===== config.mk =====
export PLATFORM = ihp-sg13g2
export DESIGN_NAME = cpu_run_ctrl
export DESIGN_NICKNAME = d
export VERILOG_FILES = /design/src/rtl/cpu_ctrl_pkg.sv /design/src/rtl/cpu_run_ctrl_btn_debounce.sv /design/src/rtl/cpu_run_ctrl.sv
export SDC_FILE = /design/constraint.sdc
export NUM_CORES = 1
export LEC_CHECK = 0
export ABC_AREA = 1
export ABC_CLOCK_PERIOD_IN_PS = 5600
export BUFFER_PORTS_ARGS = -buffer_cell sg13g2_buf_2
export CAP_MARGIN = 10
export CORE_ASPECT_RATIO = 0.8
export CORE_MARGIN = 20
export CORE_UTILIZATION = 31
export DETAILED_ROUTE_END_ITERATION = 8
export PLACE_DENSITY = 0.53
export RECOVER_POWER = 100
export SYNTH_ARGS = -nofsm -noshare
export SYNTH_HDL_FRONTEND = slang
export SYNTH_SLANG_ARGS = --single-unit

===== constraint.sdc =====
create_clock -name clk -period 5.6 [get_ports clk]
set_input_delay 0.56 -clock clk [delete_from_list [all_inputs] [get_ports clk]]
set_output_delay 0.56 -clock clk [all_outputs]
set_load 0.05 [all_outputs]

===== src/rtl/cpu_ctrl_pkg.sv =====
// Run-control state encodings and divider helper shared by the CPU front panel logic.
// Pure declarations: no latency, no flow control.
package cpu_ctrl_pkg;

   typedef enum logic [1:0] {
      ST_IDLE = 2'b00,
      ST_RUN  = 2'b01,
      ST_STEP = 2'b10,
      ST_HALT = 2'b11
   } run_state_t;

   // Returns the terminal count (period - 1) for the selected run rate.
   function automatic logic [31:0] div_last(
      input logic [1:0]  hz,
      input logic [31:0] d0,
      input logic [31:0] d1,
      input logic [31:0] d2,
      input logic [31:0] d3
   );
      logic [31:0] d;
      case (hz)
         2'b00:   d = d0;
         2'b01:   d = d1;
         2'b10:   d = d2;
         default: d = d3;
      endcase
      return d - 32'd1;
   endfunction

endpackage


===== src/rtl/cpu_run_ctrl_btn_debounce.sv =====
// Button conditioner: 2-FF synchronizer, stability debounce, rising-edge one-cycle pulse.
// Pulse appears 2 + DEB_CYCLES cycles after a clean press; no backpressure.
module btn_debounce #(
   parameter int unsigned DEB_CYCLES = 100000
) (
   input  logic clk,
   input  logic clr,
   input  logic btn,
   output logic pulse
);

   localparam int unsigned   CW       = (DEB_CYCLES > 1) ? $clog2(DEB_CYCLES) : 1;
   localparam logic [CW-1:0] CNT_LAST = CW'(DEB_CYCLES - 1);

   logic          sync1;
   logic          sync2;
   logic          level;
   logic [CW-1:0] cnt;
   logic          settle;

   // The new level is accepted on the DEB_CYCLES-th consecutive differing sample.
   assign settle = (sync2 != level) && (cnt == CNT_LAST);

   always_ff @(posedge clk) begin
      if (clr) begin
         sync1 <= 1'b0;
         sync2 <= 1'b0;
         level <= 1'b0;
         cnt   <= '0;
         pulse <= 1'b0;
      end else begin
         sync1 <= btn;
         sync2 <= sync1;
         pulse <= settle && sync2;
         if (sync2 == level) begin
            cnt <= '0;
         end else if (settle) begin
            level <= sync2;
            cnt   <= '0;
         end else begin
            cnt <= cnt + 1'b1;
         end
      end
   end

endmodule


===== src/rtl/cpu_run_ctrl.sv =====
// CPU run controller: free-run at a selectable tick rate, single-step, halt and resume.
// cpu_en is valid in the tick cycle (RUN) or the cycle after a button pulse; no backpressure.
module cpu_run_ctrl
   import cpu_ctrl_pkg::*;
#(
   parameter int unsigned DIV0       = 10000,
   parameter int unsigned DIV1       = 100000,
   parameter int unsigned DIV2       = 1000000,
   parameter int unsigned DIV3       = 10000000,
   parameter int unsigned DEB_CYCLES = 100000
) (
   input  logic        clk,
   input  logic        clr,
   input  logic [1:0]  Hz,
   input  logic        step_mode,
   input  logic        go_btn,
   input  logic        step_btn,
   input  logic        cpu_halt,
   output logic        cpu_en,
   output logic [1:0]  run_state,
   output logic [31:0] en_count
);

   logic        go_p;
   logic        step_p;
   logic [1:0]  hz_q;
   logic [31:0] div_last_q;
   logic [31:0] div_cnt;
   logic        hz_chg;
   logic        tick;
   logic        run_en;
   logic        pend_q;
   logic        pend_d;
   run_state_t  state_q;
   run_state_t  state_d;

   btn_debounce #(.DEB_CYCLES(DEB_CYCLES)) u_go_deb (
      .clk   (clk),
      .clr   (clr),
      .btn   (go_btn),
      .pulse (go_p)
   );

   btn_debounce #(.DEB_CYCLES(DEB_CYCLES)) u_step_deb (
      .clk   (clk),
      .clr   (clr),
      .btn   (step_btn),
      .pulse (step_p)
   );

   // Terminal count is registered so the tick path is a plain 32-bit equality.
   always_ff @(posedge clk) begin
      hz_q       <= Hz;
      div_last_q <= div_last(Hz, 32'(DIV0), 32'(DIV1), 32'(DIV2), 32'(DIV3));
   end

   // A rate change restarts the period; the stale terminal count is never used.
   assign hz_chg = (Hz != hz_q);
   assign tick   = (state_q == ST_RUN) && !hz_chg && (div_cnt == div_last_q);

   always_comb begin
      state_d = state_q;
      pend_d  = 1'b0;
      run_en  = 1'b0;
      case (state_q)
         ST_IDLE: begin
            if (go_p) state_d = step_mode ? ST_STEP : ST_RUN;
         end
         ST_RUN: begin
            run_en = tick && !cpu_halt;
            if (tick && cpu_halt) state_d = ST_HALT;
            else if (step_mode)   state_d = ST_STEP;
         end
         ST_STEP: begin
            if (!step_mode) begin
               state_d = ST_RUN;
            end else if (step_p) begin
               if (cpu_halt) state_d = ST_HALT;
               else          pend_d  = 1'b1;
            end
         end
         ST_HALT: begin
            if (go_p) begin
               pend_d  = 1'b1;
               state_d = step_mode ? ST_STEP : ST_RUN;
            end
         end
         default: state_d = ST_IDLE;
      endcase
   end

   assign cpu_en    = !clr && (pend_q || run_en);
   assign run_state = state_q;

   always_ff @(posedge clk) begin
      if (clr) begin
         state_q  <= ST_IDLE;
         pend_q   <= 1'b0;
         en_count <= '0;
         div_cnt  <= '0;
      end else begin
         state_q <= state_d;
         pend_q  <= pend_d;
         if (cpu_en) en_count <= en_count + 32'd1;
         if ((state_q != ST_RUN) || hz_chg || tick) div_cnt <= '0;
         else                                      div_cnt <= div_cnt + 32'd1;
      end
   end

endmodule

==> impl_metrics.py, run 1 <==
metrics = {
    "worst_setup_path": {
        "slowest_delay_ns": 0.28,
        "worstPathArrival_ns": 3.04,
        "worst_path_max_delay_cell": "nor4_1",
        "critical_path_buf_inv_count": 0,
        "critPathTopFamily": "simple AND/OR/NAND/NOR gates",
        "cp_common_cell": "nand2_1",
        "required_ns": 5.84,
        "crit_type": "flop to flop",
        "path_max_fanout": 4,
        "r2r_setup_slack_ns": 2.80,
        "crit_path_end_kind": "flop",
        "cp-start-kind": "flop",
        "crit_chain": "nand2_1 > nor2_1 > nand2_1 > nor3_1 > nand2_2 > nor2_1 > nand2_1 > nor3_1 > nand2_1 > nor4_1 > nand2_1 > nor2_1 > nand2_1 > nor2b_1 > nand2_1 > nor2_1 > and2_1 > o21ai_1 > nor2_1",
    },
    "floorplanning": {
        "start_util_pct": 31.7,
        "die_w_um": 247,
        "core-area_um2": 33600,
        "taps": 0,
        "die_h_um": 206,
        "ios": 43,
        "die_area_um2": 50900,
        "num_rows": 43,
    },
    "clocking": {
        "postCtsSetupBuffers": 0,
        "cts_buffer_depth": 3,
        "cts_resized": 0,
        "clkSinkCount": 119,
        "htree_levels": 5,
        "postCtsHoldBufs": 0,
        "root_buffer": "buf_8",
        "cts_made_buffers": 49,
        "clkLatencyLatePin_ns": 0.37,
        "cts_tree": "done",
        "clkTransAtPathRegs_ns": 0.02,
    },
    "synthesis": {
        "synth_area_per_cell_um2": 15.1,
        "netlist.area_leader.share_pct": 54.7,
        "syn-instance-count": 705,
        "synth_flop_cell": "dfrbpq_1",
        "ys_warn_count": 1,
        "syn-cell-area_um2": 10700,
        "netlist_top_cells_area": "dfrbpq_1 55%, nor2_1 9.3%, nor3_1 8.1%, inv_1 5.5%, nand2_1 4.9%",
        "seq_area_frac_synth_pct": 54.7,
        "ys_ff_latch": 119,
        "synth_common_cells": "136 x nor2_1, 119 x dfrbpq_1, 108 x inv_1",
        "yosysMostFrequentCell": "nor2_1",
        "yosysTopAreaCell": "dfrbpq_1",
        "synth_cell_type_count": 32,
    },
    "drt": {
        "ant_nets": 0,
        "drt_iter0_markers": 112,
        "via_count": 4674,
        "wl_mm": 17.8,
        "drc_errors": 0,
        "post_drt_wl_per_cell_um": 19.3,
        "viasPerCell": 5.05,
        "drt-pass1-iter-count": 4,
    },
    "final_layout": {
        "drive_gt1_share_pct": 7.03,
        "fin_cells": 925,
        "area_growth_pct": 24.1,
        "layout.nets": 926,
        "antenna_cells": 0,
    },
    "power": {
        "power.switching_uw": 380,
        "clkPwrFrac_pct": 49.0,
        "power.share.sequential_pct": 48.5,
        "switching_share_pct": 15.8,
        "p_int_mw": 2.03,
        "p_leak_nw": 1320,
        "powerDensity_nw_per_um2": 182,
        "p_comb_share_pct": 2.5,
        "ir_drop_mv": 1.75,
    },
    "placement": {
        "routabilityCongestion": 0.469,
        "dp_hpwl_mm": 13.7,
        "port_buffers": 42,
        "dp_cells": 867,
    },
    "sta": {
        "tns_ns": 0,
        "slew_viol_final": 0,
        "fin_crit_sh_pct": 50.0,
        "fmax_ghz": 0.357,
        "setup_viol": 0,
        "rsz0062_at_grt": "no",
        "final-hold-violation-count": 0,
        "max_slew_margin_pct": 86.3,
        "drv_fanout": 1,
        "min_period_ns": 2.80,
        "finClkSkew_ns": 0.00561,
        "tightest_slew_ns": 0.345,
    },
    "grt": {
        "grt_util_metal3_pct": 8.65,
        "grt_pass1_vias": 4911,
        "antenna_found_initial": 0,
        "track_usage_pct": 4.88,
        "grt.overflow.total": 0,
        "grt_use_metal4_pct": 0,
        "grt.busiest_layer": "Metal2",
        "grt_use_metal2_pct": 11.1,
        "grt_pass1_wl_mm": 29.1,
        "grt_max_degree": 17,
    },
    "worst_hold_path": {
        "worstHoldPathType": "flop to flop",
    },
    "run_status": {
        "status": "finished, violations left",
        "violations": "fanout limit",
    },
    "flow_run": {
        "maxCapViolCount": 0,
    },
}
metrics by stage:
| step | power, mW | utilization, % | area (µm²) | setup slack, ns | hold slack (ns) |
|---|---|---|---|---|---|
| 4_1_cts | 2.43 | 40.0 | 13400 | 3.13 | 0.259 |
| 2_1_floorplan | 1.22 | - | 11500 | 3.43 | 0.245 |
| 6_report | 2.41 | 39.4 | 13200 | 2.80 | 0.256 |
| 3_5_place_dp | 1.24 | 35.3 | 11900 | 2.99 | 0.253 |
| 5_1_grt | 2.49 | 39.4 | 13200 | 2.44 | 0.270 |
| 3_3_place_gp | 1.24 | 35.3 | 11900 | 3.11 | 0.250 |
cells by family after synthesis:
kind of cell              synth area share, %
DFF                                      54.7
other                                  0.0680
AOI/OAI and AO/OA                        2.91
and+or+nand+nor                          33.1
buffers and inverters                    7.14
xor gates and xnor gates                 2.18
final timing paths:
path                    start               end  depth (start not counted)
max                div_cnt[0]       div_cnt[22]                         19
min          u_step_deb.sync1  u_step_deb.sync2                          1
max reg2reg        div_cnt[0]       div_cnt[22]                         19
min reg2reg  u_step_deb.sync1  u_step_deb.sync2                          1
final cells by class:
cell class / count / area, µm²
multi-input combinational: 458 / 3940
inverter: 113 / 626
clock inverter: 9 / 49.0
timing repair buffer: 58 / 428
sequential: 119 / 5830
clock buffer: 49 / 1500
tie: 119 / 864
fill: 2180 / 20400
per-layer routing:
layer / wire, µm / share of wire (%) / vias to the layer above
Metal5: 0 / 0 / -
Metal4: 95 / 0.53 / 0
Metal3: 8410 / 47 / 13
Metal2: 9340 / 52 / 1984
Metal1: - / - / 2677
registers in the layout, indices dropped and copies added (netlist names), 2 cells and up:
name	count
div_cnt	32
en_count	32
u_go_deb.cnt	17
u_step_deb.cnt	17
div_last_q	10
run_state	2
cell usage in the layout, fill, tap and decap left out, types with 11 or more instances in the layout:
cell type  netlist  layout
nor2b_1         14      15
tiehi            1     119
a21oi_1         15      15
nor3_1          95     102
nand3_1         23      23
dfrbpq_1       119     119
buf_8            1      33
nor2_1         136     142
o21ai_1         11      11
nand4_1         13      13
nor4_1          10      12
inv_1          108     118
nand2_1         72      80
xnor2_1         12      12
buf_1           10      54
buf_16           0      16
power by group through the flow:
stage | registers, mW | clock network [mW] | logic (mW)
after global placement | 1.18 | 0 | 0.0606
after floorplan | 1.18 | 0 | 0.0392
after CTS | 1.17 | 1.20 | 0.0609
final | 1.17 | 1.18 | 0.0594
after global routing | 1.17 | 1.25 | 0.0676
after detailed placement | 1.18 | 0 | 0.0608
(Power assumes the default switching activity.)
==> run 2, diff against run 1 <==
Settings changed: ABC_CLOCK_PERIOD_IN_PS 5600 to 2550, PLACE_DENSITY 0.53 to 0.55.
Clock period 5.6 ns to 2.55 ns, I/O delays scaled along.
==> run 2 against run 1 <==
The run still ends with fanout limit unresolved. Total power up 120%. Via count up 0.11%. Critical path depth unchanged. Cell count up 0.65%. Critical path type is now input pin to flop.
==> impl_metrics.py, run 2 (synthesized netlist as in run 1, its figures left out) <==
metrics = {
    "sta": {
        "tightest_slew_ns": 0.320,
        "setup_viol": 0,
        "max_slew_margin_pct": 87.2,
        "final-hold-violation-count": 0,
        "fin_crit_sh_pct": 87.0,
        "min_period_ns": 2.22,
        "finClkSkew_ns": 0.0251,
        "slew_viol_final": 0,
        "fmax_ghz": 0.451,
        "rsz0062_at_grt": "no",
        "tns_ns": 0,
        "drv_fanout": 1,
    },
    "clocking": {
        "clkSinkCount": 119,
        "clkLatencyLatePin_ns": 0.38,
        "cts_tree": "done",
        "root_buffer": "buf_8",
        "cts_buffer_depth": 3,
        "clkTransAtPathRegs_ns": 0.02,
        "htree_levels": 5,
        "cts_made_buffers": 49,
        "cts_resized": 0,
    },
    "floorplanning": {
        "ios": 43,
        "start_util_pct": 31.7,
        "die_area_um2": 50900,
        "die_w_um": 247,
        "num_rows": 43,
        "core-area_um2": 33600,
        "die_h_um": 206,
        "taps": 0,
    },
    "grt": {
        "grt_pass1_wl_mm": 28.2,
        "antenna_found_initial": 0,
        "grt_pass1_vias": 4879,
        "track_usage_pct": 4.73,
        "grt.overflow.total": 0,
        "grt_max_degree": 17,
    },
    "final_layout": {
        "top_regs": "div_cnt: 32 flops, en_count: 32 flops",
        "layout.nets": 932,
        "fin_util_pct": 40.0,
        "final_common_cell": "nor2_1",
        "area_growth_pct": 26.1,
        "antenna_cells": 0,
        "multi_input_area_um2": 4060,
        "drive_gt1_share_pct": 9.77,
        "regArea_um2": 5830,
        "fill_cells": 2147,
        "layout_common_cells": "137 x nor2_1, 119 x dfrbpq_1, 119 x tiehi",
    },
    "worst_setup_path": {
        "r2r_setup_slack_ns": 0.34,
        "required_ns": 2.80,
        "crit_path_end_kind": "flop",
        "cp-start-kind": "input pin",
        "path_max_fanout": 7,
        "r2r-end": "en_count[30]",
        "crit_start": "Hz[1]",
        "crit_type": "input pin to flop",
        "r2r_cells": 16,
        "endpoint": "en_count[30]",
        "worstPathArrival_ns": 2.47,
        "r2r-start": "div_cnt[0]",
    },
    "run_status": {
        "violations": "fanout limit",
        "status": "finished, violations left",
    },
    "drt": {
        "drt_iter0_markers": 150,
        "via_count": 4679,
        "wl_mm": 17.4,
        "drt-pass1-iter-count": 4,
        "ant_nets": 0,
        "viasPerCell": 5.03,
        "post_drt_wl_per_cell_um": 18.7,
        "drc_errors": 0,
    },
    "power": {
        "p_int_mw": 4.46,
        "switching_share_pct": 15.7,
        "power.switching_uw": 828,
        "power.share.sequential_pct": 48.5,
        "powerDensity_nw_per_um2": 393,
        "ir_drop_mv": 4.44,
        "clkPwrFrac_pct": 49.0,
        "p_leak_nw": 1310,
        "p_comb_share_pct": 2.5,
    },
    "placement": {
        "routabilityCongestion": 0.480,
        "port_buffers": 42,
        "dp_hpwl_mm": 13.4,
    },
    "flow_run": {
        "maxCapViolCount": 0,
    },
    "worst_hold_path": {
        "worstHoldPathType": "input pin to flop",
    },
}
run 2: changes by cell type in the layout (fill, tap and decap cells not counted), sizes merged:
cell | before | now
buf | 107 | 109
dlygate4sd3 | 0 | 4
run 2: worst min path at each step:
stage,startpoint,end,slack (ns),depth (start not counted)
floorplan,u_go_deb.cnt[0],u_go_deb.cnt[0],0.24,1
global placement,u_go_deb.sync1,u_go_deb.sync2,0.25,1
detailed placement,u_go_deb.sync1,u_go_deb.sync2,0.25,1
CTS,step_btn,u_step_deb.sync1,0.02,2
global route,step_mode,pend_q,0.03,3
finish,clr,en_count[10],0.10,2
run 2: per-stage QoR:
stage / instances / area, µm² / worst slack, ns / power [mW] / hold slack (ns)
6_report: 931 / 13400 / 0.332 / 5.29 / 0.101
3_5_place_dp: 866 / 11900 / 0.261 / 2.72 / 0.248
3_3_place_gp: 866 / 11900 / 0.321 / 2.72 / 0.249
4_1_cts: 926 / 13500 / 0.242 / 5.34 / 0.0212
5_1_grt: 931 / 13400 / 0.00222 / 5.47 / 0.0296
2_1_floorplan: 823 / 11500 / 0.482 / 2.68 / 0.245
run 2: critical path: stages:
cell and delay (ns):
dlygate4sd3_1 0.34, buf_1 0.14, xnor2_1 0.13, nand2_2 0.06, nor2b_2 0.08, nand2_2 0.07
nor2_2 0.05, nand3_1 0.09, nand2_2 0.07, nand4_1 0.09, buf_2 0.12, nor3_2 0.12
nand3_1 0.20, nor3_2 0.15, nand3_1 0.20, nor3_2 0.12, nand3_1 0.09, nand2_1 0.05
nor2_1 0.04
run 2: cell type report:
class                      instances  area share (%)
multi-input combinational        458            30.2
clock inverter                     9           0.364
inverter                         113            4.67
timing repair buffer              64            3.82
tie                              119            6.42
clock buffer                      49            11.2
sequential                       119            43.3
run 2: timing repair:
| action | in CTS | in global routing |
|---|---|---|
| setup buffers | 0 | 3 |
| hold buffers | 2 | 2 |
| endpoints found under the setup margin | 0 | 3 |
| hold endpoints to repair | 3 | 2 |
run 2: layer usage:
metal | global-route usage, % | vias to the layer above | part of all wire, % | wire [µm]
Metal1 | - | 2678 | - | -
Metal2 | 10.2 | 1983 | 50 | 8760
Metal3 | 8.82 | 18 | 49 | 8540
Metal4 | 0 | 0 | 0.41 | 71
Metal5 | 0 | - | 0 | 0
run 2: power groups by stage:
stage          Combinational (mW)  Clock [mW]  Sequential (mW)
2_1_floorplan              0.0860           0             2.60
3_3_place_gp                0.130           0             2.59
3_5_place_dp                0.130           0             2.59
4_1_cts                     0.132        2.64             2.57
5_1_grt                     0.151        2.75             2.57
6_report                    0.132        2.59             2.57
==> run 3, diff against run 2 <==
Settings changed: CORE_UTILIZATION 31 to 54, PLACE_DENSITY 0.55 to 0.84.
==> run 3 against run 2 <==
The flow still finishes with violations (fanout limit). Global-route usage up 2.9 points. Critical path depth unchanged. Clock skew down 0.019 ns. Register-to-register slack worse by 0.06 ns. Critical path type is now flop to flop.
==> impl_metrics.py, run 3 (synthesized netlist as in run 1, its figures left out) <==
metrics = {
    "sta": {
        "finClkSkew_ns": 0.00577,
        "final-hold-violation-count": 0,
        "rsz0062_at_grt": "no",
        "tightest_slew_ns": 0.261,
        "max_slew_margin_pct": 89.6,
        "slew_viol_final": 0,
        "fin_crit_sh_pct": 89.1,
        "min_period_ns": 2.27,
        "fmax_ghz": 0.440,
        "setup_viol": 0,
        "tns_ns": 0,
        "drv_fanout": 1,
    },
    "drt": {
        "drt_iter0_markers": 189,
        "drc_errors": 0,
        "viasPerCell": 5.16,
        "detailroute.wirelength.metal3_mm": 7.49,
        "post_drt_wl_per_cell_um": 19.2,
        "highest_layer": "Metal4",
        "routed-wl-metal4_um": 590,
        "wl_mm": 17.8,
        "ant_nets": 0,
        "wl_metal2_mm": 9.75,
        "drt-pass1-iter-count": 4,
        "via_count": 4786,
    },
    "grt": {
        "grt_pass1_wl_mm": 29.7,
        "grt.overflow.total": 0,
        "antenna_found_initial": 0,
        "grt_pass1_vias": 4956,
        "track_usage_pct": 7.60,
        "grt_max_degree": 17,
    },
    "final_layout": {
        "final_common_cell": "nor2_1",
        "drive_gt1_share_pct": 8.95,
        "layout.nets": 928,
        "antenna_cells": 0,
        "fin_util_pct": 70.4,
        "multi_input_area_um2": 4040,
        "fin_cells": 927,
        "fill_cells": 906,
        "area_growth_pct": 25.3,
        "layout_common_cells": "139 x nor2_1, 119 x dfrbpq_1, 119 x tiehi",
        "top_regs": "div_cnt: 32 flops, en_count: 32 flops",
        "regArea_um2": 5830,
    },
    "run_status": {
        "status": "finished, violations left",
        "violations": "fanout limit",
    },
    "clocking": {
        "clkLatencyLatePin_ns": 0.36,
        "cts_buffer_depth": 3,
        "root_buffer": "buf_8",
        "cts_made_buffers": 49,
        "cts_resized": 0,
        "clkSinkCount": 119,
        "postCtsHoldBufs": 1,
        "htree_levels": 5,
        "clkTransAtPathRegs_ns": 0.02,
        "postCtsSetupBuffers": 0,
        "cts_tree": "done",
    },
    "flow_run": {
        "maxCapViolCount": 0,
    },
    "worst_setup_path": {
        "worstPathArrival_ns": 2.51,
        "path_max_fanout": 4,
        "crit_type": "flop to flop",
        "required_ns": 2.78,
        "r2r_setup_slack_ns": 0.28,
        "cp-start-kind": "flop",
        "crit_path_end_kind": "flop",
    },
    "floorplanning": {
        "ios": 43,
        "die_h_um": 166,
        "die_area_um2": 32700,
        "start_util_pct": 56.2,
        "core-area_um2": 19000,
        "die_w_um": 197,
        "taps": 0,
        "num_rows": 32,
    },
    "power": {
        "p_total_mw": 5.29,
        "p_leak_nw": 424,
        "ir_drop_mv": 7.35,
        "powerDensity_nw_per_um2": 396,
    },
    "worst_hold_path": {
        "worstHoldPathType": "input pin to flop",
    },
    "placement": {
        "dp_hpwl_mm": 12.9,
        "port_buffers": 42,
        "dp_cells": 868,
        "routabilityCongestion": 0.491,
    },
}
==> run 3: cell count changes in the layout (fill, tap and decap cells not counted), sizes merged <==
cell / delta
buf: -1
dlygate4sd3: -3
==> run 3: where the power goes <==
| group | internal (mW) | switching [mW] | total [mW] |
|---|---|---|---|
| registers | 2.55 | 0.0144 | 2.57 |
| clock network | 1.86 | 0.722 | 2.59 |
| logic | 0.0388 | 0.0999 | 0.139 |
==> run 3: critical path, stage by stage, from the launching register on <==
cell and delay (ns):
dfrbpq_1 0.20, nand2_2 0.07, nor2_1 0.14, nand2_2 0.11, nor3_2 0.13, nand2_2 0.08
nor2_2 0.09, nand2_2 0.08, nor3_2 0.13, nand2_2 0.11, nor4_2 0.19, nand2_1 0.13
nor2_2 0.14, nand2_2 0.08, nor2b_2 0.07, nand2_1 0.08, nor2_2 0.09, and2_1 0.11
o21ai_1 0.06, nor2_1 0.06
==> run 3: final timing paths <==
kind,cells past startpoint,startpoint,end
worst max-delay path,19,div_cnt[0],div_cnt[22]
worst min-delay path,2,step_btn,u_step_deb.sync1
worst max register to register,19,div_cnt[0],div_cnt[22]
worst min register to register,1,u_step_deb.sync1,u_step_deb.sync2
==> run 3: per-stage QoR <==
stage               worst slack (ns)  instance area (µm²)  hold WS, ns
detailed placement             0.302                11900        0.249
floorplan                      0.482                11500        0.245
finish                         0.277                13400       0.0454
global placement               0.440                11900        0.248
CTS                            0.333                13500       0.0141
global route                  0.0474                13400       0.0215
==> run 3: metal layers <==
metal,up-vias,global-route usage (%)
Metal1,2663,-
Metal2,2025,19.2
Metal3,98,11.9
Metal4,0,0.0938
Metal5,-,0
==> run 3: final cells by class <==
class,count,share of cell area [%]
repair buffers,60,3.38
multi-input cells,458,30.2
flip-flops and latches,119,43.6
clock buffers,49,11.3
clock inverters,9,0.366
tie cells,119,6.46
inverters,113,4.68
